**src/rtl/data_memory_bridge_pkg.sv**
```systemverilog
// Shared types and constants for the CPU data-memory to byte-SRAM bridge.
package mem_pkg;

  typedef enum logic [1:0] {
    IDLE  = 2'd0,
    READ  = 2'd1,
    WRITE = 2'd2,
    DONE  = 2'd3
  } state_t;

  localparam int unsigned BYTES_PER_WORD = 4;
  localparam int unsigned LANE_W         = 2;
  localparam int unsigned BYTE_W         = 8;
  localparam int unsigned WORD_W         = BYTES_PER_WORD * BYTE_W;

  // Little-endian byte lane k of a word (lane 0 is bits 7:0).
  function automatic logic [BYTE_W-1:0] word_byte(input logic [WORD_W-1:0] w,
                                                  input logic [LANE_W-1:0] k);
    return BYTE_W'(w >> {k, 3'b000});
  endfunction

endpackage

```
**src/rtl/data_memory_bridge_if.sv**
```systemverilog
// CPU data-memory port: word request from the core, read data and completion back.
interface data_memory_bridge_if;
  import mem_pkg::*;

  logic [WORD_W-1:0] data_memory_a;
  logic              data_memory_read;
  logic              data_memory_write;
  logic [WORD_W-1:0] data_memory_out_v;
  logic [WORD_W-1:0] data_memory_in_v;
  logic              data_memory_ready;

  modport master (
    output data_memory_a,
    output data_memory_read,
    output data_memory_write,
    output data_memory_out_v,
    input  data_memory_in_v,
    input  data_memory_ready
  );

  modport slave (
    input  data_memory_a,
    input  data_memory_read,
    input  data_memory_write,
    input  data_memory_out_v,
    output data_memory_in_v,
    output data_memory_ready
  );

endinterface

```
**src/rtl/data_memory_bridge.sv**
```systemverilog
// Serializes 32-bit CPU word accesses into four byte accesses on an 8-bit synchronous SRAM.
module data_memory_bridge
  import mem_pkg::*;
#(
  parameter int unsigned ADDR_W = 16
) (
  input  logic                 clk,
  input  logic                 nreset,
  data_memory_bridge_if.slave  cpu,
  output logic [ADDR_W-1:0]    sram_a,
  output logic                 sram_re,
  output logic                 sram_we,
  output logic [BYTE_W-1:0]    sram_wdata,
  input  logic [BYTE_W-1:0]    sram_rdata
);

  localparam logic [LANE_W-1:0] LAST_LANE = LANE_W'(BYTES_PER_WORD - 1);
  localparam int unsigned       SHADOW_W  = WORD_W - BYTE_W;

  state_t              r_state,      w_state_nxt;
  logic [LANE_W-1:0]   r_k,          w_k_nxt;
  logic                r_is_rd,      w_is_rd_nxt;
  logic [ADDR_W-1:0]   r_addr,       w_addr_nxt;
  logic [WORD_W-1:0]   r_wdata,      w_wdata_nxt;
  logic [ADDR_W-1:0]   r_sram_a,     w_sram_a_nxt;
  logic                r_sram_re,    w_sram_re_nxt;
  logic                r_sram_we,    w_sram_we_nxt;
  logic [BYTE_W-1:0]   r_sram_wdata, w_sram_wdata_nxt;
  logic                r_ready,      w_ready_nxt;
  logic                r_rd_ready,   w_rd_ready_nxt;

  logic                r_cap_v;
  logic [SHADOW_W-1:0] r_shadow;
  logic [WORD_W-1:0]   r_in_v;

  logic [ADDR_W-1:0]   w_req_a;
  logic [ADDR_W-1:0]   w_lane_a;
  logic [WORD_W-1:0]   w_rd_word;
  logic                w_unused_addr_hi;

  assign w_req_a          = ADDR_W'(cpu.data_memory_a);
  assign w_lane_a         = r_addr + ADDR_W'(r_k);
  assign w_unused_addr_hi = ^cpu.data_memory_a[WORD_W-1:ADDR_W];

  // State, lane counter and SRAM/completion outputs, all registered.
  always_ff @(posedge clk or negedge nreset) begin
    if (!nreset) begin
      r_state      <= IDLE;
      r_k          <= '0;
      r_is_rd      <= 1'b0;
      r_addr       <= '0;
      r_wdata      <= '0;
      r_sram_a     <= '0;
      r_sram_re    <= 1'b0;
      r_sram_we    <= 1'b0;
      r_sram_wdata <= '0;
      r_ready      <= 1'b0;
      r_rd_ready   <= 1'b0;
    end else begin
      r_state      <= w_state_nxt;
      r_k          <= w_k_nxt;
      r_is_rd      <= w_is_rd_nxt;
      r_addr       <= w_addr_nxt;
      r_wdata      <= w_wdata_nxt;
      r_sram_a     <= w_sram_a_nxt;
      r_sram_re    <= w_sram_re_nxt;
      r_sram_we    <= w_sram_we_nxt;
      r_sram_wdata <= w_sram_wdata_nxt;
      r_ready      <= w_ready_nxt;
      r_rd_ready   <= w_rd_ready_nxt;
    end
  end

  // Next state and next register values; lane k is issued on the edge that leaves lane k-1.
  always_comb begin
    w_state_nxt      = r_state;
    w_k_nxt          = r_k;
    w_is_rd_nxt      = r_is_rd;
    w_addr_nxt       = r_addr;
    w_wdata_nxt      = r_wdata;
    w_sram_a_nxt     = r_sram_a;
    w_sram_re_nxt    = 1'b0;
    w_sram_we_nxt    = 1'b0;
    w_sram_wdata_nxt = r_sram_wdata;
    w_ready_nxt      = 1'b0;
    w_rd_ready_nxt   = 1'b0;

    case (r_state)
      IDLE: begin
        if (cpu.data_memory_write) begin
          w_addr_nxt       = w_req_a;
          w_wdata_nxt      = cpu.data_memory_out_v;
          w_is_rd_nxt      = 1'b0;
          w_sram_a_nxt     = w_req_a;
          w_sram_we_nxt    = 1'b1;
          w_sram_wdata_nxt = word_byte(cpu.data_memory_out_v, '0);
          w_k_nxt          = LANE_W'(1);
          w_state_nxt      = WRITE;
        end else if (cpu.data_memory_read) begin
          w_addr_nxt    = w_req_a;
          w_is_rd_nxt   = 1'b1;
          w_sram_a_nxt  = w_req_a;
          w_sram_re_nxt = 1'b1;
          w_k_nxt       = LANE_W'(1);
          w_state_nxt   = READ;
        end
      end
      WRITE: begin
        w_sram_a_nxt     = w_lane_a;
        w_sram_we_nxt    = 1'b1;
        w_sram_wdata_nxt = word_byte(r_wdata, r_k);
        w_k_nxt          = r_k + LANE_W'(1);
        if (r_k == LAST_LANE) begin
          w_state_nxt = DONE;
        end
      end
      READ: begin
        w_sram_a_nxt  = w_lane_a;
        w_sram_re_nxt = 1'b1;
        w_k_nxt       = r_k + LANE_W'(1);
        if (r_k == LAST_LANE) begin
          w_state_nxt = DONE;
        end
      end
      DONE: begin
        w_ready_nxt    = 1'b1;
        w_rd_ready_nxt = r_is_rd;
        w_state_nxt    = IDLE;
      end
      default: begin
        w_state_nxt = IDLE;
      end
    endcase
  end

  // Returned bytes shift in lane order; the last byte arrives in the ready cycle and bypasses the shadow.
  assign w_rd_word = {sram_rdata, r_shadow};

  // Read-data capture and the held CPU read-data register.
  always_ff @(posedge clk or negedge nreset) begin
    if (!nreset) begin
      r_cap_v  <= 1'b0;
      r_shadow <= '0;
      r_in_v   <= '0;
    end else begin
      r_cap_v <= r_sram_re;
      if (r_cap_v) begin
        r_shadow <= {sram_rdata, r_shadow[SHADOW_W-1:BYTE_W]};
      end
      if (r_rd_ready) begin
        r_in_v <= w_rd_word;
      end
    end
  end

  assign cpu.data_memory_in_v  = r_rd_ready ? w_rd_word : r_in_v;
  assign cpu.data_memory_ready = r_ready;
  assign sram_a                = r_sram_a;
  assign sram_re               = r_sram_re;
  assign sram_we               = r_sram_we;
  assign sram_wdata            = r_sram_wdata;

endmodule
```
**src/flat_wrapper.sv**
```systemverilog
// flat-port wrapper written by rule: the top's interface ports become plain ports
module data_memory_bridge_flat import mem_pkg::*;
#(
  parameter int unsigned ADDR_W = 16
)
  (clk, nreset, sram_a, sram_re, sram_we, sram_wdata, sram_rdata, cpu_data_memory_a, cpu_data_memory_read, cpu_data_memory_write, cpu_data_memory_out_v, cpu_data_memory_in_v, cpu_data_memory_ready);
  data_memory_bridge_if cpu_i ();
  input  logic clk;
  input  logic nreset;
  output logic [ADDR_W-1:0] sram_a;
  output logic sram_re;
  output logic sram_we;
  output logic [BYTE_W-1:0] sram_wdata;
  input  logic [BYTE_W-1:0] sram_rdata;
  input wire logic [$bits(cpu_i.data_memory_a)-1:0] cpu_data_memory_a;
  input wire logic [$bits(cpu_i.data_memory_read)-1:0] cpu_data_memory_read;
  input wire logic [$bits(cpu_i.data_memory_write)-1:0] cpu_data_memory_write;
  input wire logic [$bits(cpu_i.data_memory_out_v)-1:0] cpu_data_memory_out_v;
  output wire logic [$bits(cpu_i.data_memory_in_v)-1:0] cpu_data_memory_in_v;
  output wire logic [$bits(cpu_i.data_memory_ready)-1:0] cpu_data_memory_ready;
  assign cpu_i.data_memory_a = cpu_data_memory_a;
  assign cpu_i.data_memory_read = cpu_data_memory_read;
  assign cpu_i.data_memory_write = cpu_data_memory_write;
  assign cpu_i.data_memory_out_v = cpu_data_memory_out_v;
  assign cpu_data_memory_in_v = cpu_i.data_memory_in_v;
  assign cpu_data_memory_ready = cpu_i.data_memory_ready;
  data_memory_bridge #(.ADDR_W(ADDR_W)) u_core (.clk(clk), .nreset(nreset), .cpu(cpu_i), .sram_a(sram_a), .sram_re(sram_re), .sram_we(sram_we), .sram_wdata(sram_wdata), .sram_rdata(sram_rdata));
endmodule
```
**config.mk**
```make
export PLATFORM = asap7
export DESIGN_NAME = data_memory_bridge_flat
export DESIGN_NICKNAME = d
export VERILOG_FILES = /design/src/rtl/data_memory_bridge_pkg.sv /design/src/rtl/data_memory_bridge_if.sv /design/src/rtl/data_memory_bridge.sv /design/src/flat_wrapper.sv
export SDC_FILE = /design/constraint.sdc
export NUM_CORES = 1
export LEC_CHECK = 0
export ABC_AREA = 1
export BUFFER_PORTS_ARGS = -buffer_cell BUFx2_ASAP7_75t_R
export CORE_ASPECT_RATIO = 0.9
export CORE_MARGIN = 1.2
export CORE_UTILIZATION = 49
export CORNER = BC
export CTS_BUF_LIST = BUFx4_ASAP7_75t_R BUFx8_ASAP7_75t_R
export CTS_CLUSTER_SIZE = 30
export DETAILED_ROUTE_END_ITERATION = 8
export GPL_TIMING_DRIVEN = 0
export PLACE_DENSITY = 0.82
export SLEW_MARGIN = 25
export SYNTH_ARGS = -nofsm -noshare
export SYNTH_HDL_FRONTEND = slang
export SYNTH_SLANG_ARGS = --single-unit
```
**constraint.sdc**
```tcl
# times in ps, capacitances in fF
create_clock -name clk -period 265 [get_ports clk]
set_input_delay 53 -clock clk [delete_from_list [all_inputs] [get_ports clk]]
set_output_delay 53 -clock clk [all_outputs]
set_load 1 [all_outputs]
```
### Word level (Yosys, flattened, before mapping)

Cells that the tools add are included.

| word-level totals | value |
|---|---|
| output and inout bits | 59 |
| logic and storage cells | 55 |
| flip-flop bits (word level) | 138 |
| input bits | 76 |

| operators by class | value |
|---|---|
| equality and inequality tests | 7 |
| add/subtract/negate cells | 2 |
| shift operators | 1 |
| reductions and logical operators | 10 |
| muxes and demuxes | 21 |

Operators by type and width:

| operator | count |
|---|---|
| $mux 16 | 2 |
| $mux 32 | 1 |
| $pmux 16 s2 | 1 |
| $shr 32x5->8 | 1 |
| $add 16x2->16 | 1 |
| $pmux 8 s2 | 1 |
| $reduce_and 2->1 | 5 |
| $mux 2 | 4 |
| $mux 8 | 1 |
| $mux 1 | 7 |
| $eq 2x2->1 const B | 3 |
| $pmux 2 s3 | 1 |
| $reduce_bool 2->1 | 3 |
| $pmux 1 s2 | 2 |
| $pmux 2 s2 | 1 |
| $ne 3x3->1 const B | 1 |
| $add 2x1->2 const B | 1 |
| $eq 2x1->1 const B | 1 |
| $logic_not 2->1 | 1 |
| $ne 2x1->1 const B | 1 |
| $ne 2x2->1 const B | 1 |
| $reduce_or 2->1 | 1 |

### Logic depth before layout (Yosys ltp)

| depth | value |
|---|---|
| depth after elaboration | 4 |
| gate-level depth with buffers | 10 |

### Least setup slack after synthesis

No wires, ideal clock.

| timing | value |
|---|---|
| path type | register to register |
| start point | register u_core.r_k[1] |
| end point | register u_core.r_sram_a[11] (netlist: u_core.sram_a[11]) |
| clock period less this slack | 245.1 ps |
| arrival time | 230.1 ps |
| required time | 250.0 ps |
| stages on the path, launching flop included | 11 |
| path buffers | 0 |
| setup time | 15.0 ps |
| path slack | 19.9 ps |
| cells stage by stage | DFFASRHQNx1 -> INVx1 -> FAx1 -> NOR2x2 -> NAND2x2 -> NOR2x2 -> NAND2x2 -> INVx1 -> NAND2x1 -> AOI21x1 -> OAI21x1 |

| between the ends | value |
|---|---|
| word-level cells in the longest chain between the ends | 2 |

Ends and longest elaborated chain:

| element | RTL line | source |
|---|---|---|
| start: declaration | data_memory_bridge.sv:21 | `logic [LANE_W-1:0] r_k, w_k_nxt;` |
| start signal: assignment | data_memory_bridge.sv:61 | `r_k <= w_k_nxt;` |
| $add 16x2->16 | data_memory_bridge.sv:42 | `assign w_lane_a = r_addr + ADDR_W'(r_k);` |
| $pmux 16 s2 | data_memory_bridge.sv:88 | `case (r_state)` |
| end signal: assignment | data_memory_bridge.sv:65 | `r_sram_a <= w_sram_a_nxt;` |
| end: declaration | data_memory_bridge.sv:25 | `logic [ADDR_W-1:0] r_sram_a, w_sram_a_nxt;` |

Every way passes these cells.
A chain may end at the register's enable or synchronous reset.

### Final worst setup path

| timing | value |
|---|---|
| start point | register u_core.r_rd_ready |
| end point | output port cpu_data_memory_in_v[23] |

| between the ends | value |
|---|---|
| word-level cells in the longest chain between the ends | 1 |

Ends and longest elaborated chain:

| element | RTL line | source |
|---|---|---|
| start: declaration | data_memory_bridge.sv:30 | `logic r_rd_ready, w_rd_ready_nxt;` |
| start signal: assignment | data_memory_bridge.sv:70 | `r_rd_ready <= w_rd_ready_nxt;` |
| $mux 32 | n/a |  |
| end: declaration | flat_wrapper.sv:19 | `output wire logic [$bits(cpu_i.data_memory_in_v)-1:0] cpu_data_memory_in_v;` |

Every way passes these cells.

==> run summary <==
The first routing iteration left 102 violations. After synthesis the netlist holds a flip-flop and latch count of 138. The initialized floorplan defines 49 standard-cell rows. For this design the ratio of total power to cell area is 37,200 nW/um2. Total power for the finished layout comes to 0.00447 W. The async set or reset register ratio after synthesis works out to 1.00. The final cell count without fillers is 1,047, and the cell count after synthesis is 659. The vertical extent of the die was 15.8 um.

The final core utilization was 0.614. Global routing finished with a remaining overflow of 0. In the routed layout, each cell is associated on average with a via count of 6.34. The delay of the slowest cell on the worst path was 39 ps. By area, the combinational part of the netlist is dominated by compound AO/OA/AOI/OAI gates. For this block, the via count after detailed routing is 6,633. The footprint of the multi-input gates was 38.0 um2.

In this run the static leakage power is 53.9 nW. Once detailed placement completed, the half-perimeter wirelength came to 1490 um. The signal on the critical path passes through BUFx2 -> BUFx3 -> NOR2x1 -> AO21x1 -> BUFx2. The worst-path cell with the longest stage delay was DFFASRHQNx1. The routability congestion estimate from global placement was 0.536. The flow ran to the end, and the final reports show no timing, DRC or antenna violations. The proportion of layout cells with a drive suffix above 1 was 0.280; the area of the core was 196 um2. Setup repair after global routing left no endpoint under its margin. Setup violations remaining at the end of the flow were counted as 0. The total routing resource utilization after global routing is 0.0919, and the iteration count of the initial detailed-routing pass is 3. Startpoint type of the worst setup path: a register.

In the final routing, the length of wire on M2 measures 707 um. For the M3 layer wire length in the routed design, the log shows 996 um. The die covers 273 um2. The tools report the starting density of the core as 0.499.

The routed design has 1980 um of wire. In the detailed route, the total length drawn on M4 is 203 um. The kind of cell with the highest combined delay on the critical path is buffers and inverters. The number of buffers between clock root and the deepest sink was 2; the final-report max-slew violation count was 0.

The final clock period utilization by the worst path works out to 0.965. In this run the clock root is driven by a BUFx4. The run gives 1,013 as the number of placed instances with taps included.

The total count of hold-check failures in the final report was 0; the share of the synthesized area in compound gates (AO/OA/AOI/OAI) was 0.208. In this run the cell area of the synthesized design comes to 97.6 um2. The run gives 52.3 um2 as the area taken by flip-flops and latches. IR analysis of the VDD net gives a maximum drop of 9.47 mV.

For the pin with the worst max-slew slack, the measured transition is 94.5 ps. The H-tree was split into 4 levels. The synthesized-area fraction occupied by and/or/nand/nor cells was 0.176; the xor/xnor share of the synthesized area was 0.00344. The run gives 138 as the clock sink count. The critical path start-end classification was register to output pin.

The worst slew margin relative to its limit was 0.705. Averaged over all synthesized cells, the footprint is 0.148 um2. In this run the worst path has a maximum fanout of 10. The worst path in the final design needs a cycle of 256 ps, including I/O delays and setup. The first global-routing pass estimated 3200 um of wire.

The final layout contains 1,013 nets. TritonCTS built the clock tree. The logs give 56 for the pin count of the biggest net entering global routing and 59 ps for the source-to-sink clock delay at the later pin of the worst-skew pair. After detailed routing, the average wire length per cell comes to 1.89 um. The highest clock rate was 3.91 GHz. Number of input and output port buffers inserted: 117. The number of clock buffers added by TritonCTS is 17.

The worst setup path is captured at an output pin. The tools report the antenna cell count as 0. The width of the die is 17.3 um. The number of global-route vias before repair is 6,401, and the number of warnings printed during yosys synthesis is 1. Clock skew on the completed layout was measured at 4.34 ps. The total buffers and inverters traversed by the critical path came out at 3. The signed area change from the synthesized netlist to the final layout works out to 23.2%. Final antenna-violating net count: 0.

The register area share after synthesis is 0.536, and the arrival time at the worst endpoint is 203 ps. The tool flagged a number of max-cap violations equal to 0. The run gives 1,008 as the number of filler cells placed in the layout. The type of the tightest min-delay check was primary input to register. The most prevalent standard cell on the critical path is BUFx2.

The share of synthesized cell area in full adder, half adder and majority cells was 0.00209. For this run, design rule violations remaining after detail routing come to 0. The synthesized netlist contains 33 unique library cells. For the worst setup path, the data required time is 212 ps.

After clock tree synthesis, the clock-pin slew on the worst setup and hold paths is 14 ps. The I/O pin count is 135. In the synthesized netlist the dominant register cell turns out to be DFFASRHQNx1.
layout by cell type (no fill, tap or decap), drive strengths merged:
cell and count:
INV 111, AOI221 1, AO21 101, AO22 2, OA21 38, OR2 10, NAND3 4, AND2 9
OR4 1, AOI22 10, BUF 174, NOR3 2, OAI21 26, XOR2 2, TIEHI 138, OAI22 7
AND3 7, NOR2 84, DFFASRHQN 138, AOI21 8, CKINVDC 1, NAND2 70, OA22 4, FA 1
logic make-up after synthesis:
family / after synthesis
adders and majority gates: 1
and+or+nand+nor: 187
xor gates and xnor gates: 2
other: 1
AOI/OAI and AO/OA: 197
buffers and inverters: 133
DFF: 138
final cells by class:
| class | count | area share |
|---|---|---|
| sequential | 138 | 0.435 |
| multi-input combinational | 387 | 0.316 |
| timing repair buffer | 121 | 0.0778 |
| tie | 138 | 0.0502 |
| inverter | 98 | 0.0365 |
| clock buffer | 18 | 0.0250 |
| buffer | 35 | 0.0241 |
| tap | 98 | 0.0238 |
| clock inverter | 14 | 0.0115 |
Yosys cell counts (6+ instances only):
library cell | number | area (um2)
INVx1 | 95 | 4.16
OR2x2 | 10 | 0.875
AOI22x1 | 10 | 1.46
AND3x1 | 7 | 0.612
AO21x2 | 6 | 0.612
AND2x2 | 9 | 0.787
OA21x2 | 38 | 3.88
BUFx2 | 28 | 2.04
NOR2x1 | 81 | 7.09
DFFASRHQNx1 | 138 | 52.3
OAI22x1 | 7 | 1.02
NAND2x1 | 67 | 5.86
AOI21x1 | 8 | 0.933
OAI21x1 | 26 | 3.03
AO21x1 | 95 | 8.31
routing by layer:
layer  vias to the layer above  track usage  share of wire
M1                        2503            -              -
M2                        3632        0.203           0.36
M3                         421        0.190           0.50
M4                          77       0.0321           0.10
M5                           0       0.0245          0.036
M6                           0            0              0
M7                           -            0              0
through the flow:
stage	hold WS (ps)	cell area, um2	TNS (ps)	setup WS (ps)
after global placement	33.3	115	0	2.95
after detailed placement	35.1	116	-1.80	-0.911
after floorplan	34.3	104	0	19.9
final	5.34	120	0	9.19
after CTS	3.63	120	0	0.0210
after global routing	2.57	120	0	0.860
worst register-to-register path: cells and delay by family, from the launching register on:
kind            cells  stage delay [ps]
xor+xnor            1               22
flops               1               52
fa+ha+maj           1               34
buf+inv             1               22
simple gates        5               89
compound gates      1               10
sequential cells by signal, summed over array words and instances (netlist names):
name and cells:
u_core.cpu.data_memory_ready 1, u_core.r_addr 16, u_core.r_cap_v 1, u_core.r_in_v 32, u_core.r_is_rd 1, u_core.r_k 2
u_core.r_rd_ready 1, u_core.r_shadow 24, u_core.r_state 2, u_core.r_wdata 32, u_core.sram_a 16, u_core.sram_re 1
u_core.sram_wdata 8, u_core.sram_we 1
what timing repair did:
| item | CTS | global route |
|---|---|---|
| resized for setup | 0 | 4 |
| pin swaps | 1 | 0 |
| endpoints found under the hold margin | 2 | 0 |
| hold buffers | 1 | 0 |
| setup endpoints to repair | 3 | 26 |
| setup buffers | 1 | 0 |
worst paths after layout:
check / startpoint / end / slack, ps / cells past startpoint
setup / recovery: u_core.r_rd_ready$_DFF_PN0_ / cpu_data_memory_in_v[23] / 9 / 5
hold / removal: cpu_data_memory_out_v[31] / u_core.r_wdata[31]$_DFFE_PN0P_ / 5 / 2
setup reg to reg: u_core.r_k[1]$_DFFE_PN0P_ / u_core.sram_a[10]$_DFFE_PN0P_ / 21 / 9
hold reg to reg: u_core.sram_re$_DFF_PN0_ / u_core.r_cap_v$_DFF_PN0_ / 32 / 1
max in group asynchronous: nreset / u_core.r_shadow[10]$_DFFE_PN0P_ / 146 / 4
min in group asynchronous: nreset / u_core.sram_a[3]$_DFFE_PN0P_ / 12 / 2
power by group:
| part | internal, W | switching (W) |
|---|---|---|
| Clock | 0.000322 | 0.000333 |
| Combinational | 0.00103 | 0.00114 |
| Sequential | 0.00139 | 0.000269 |
| Total | 0.00274 | 0.00174 |
Power figures use the tool's default switching activity.
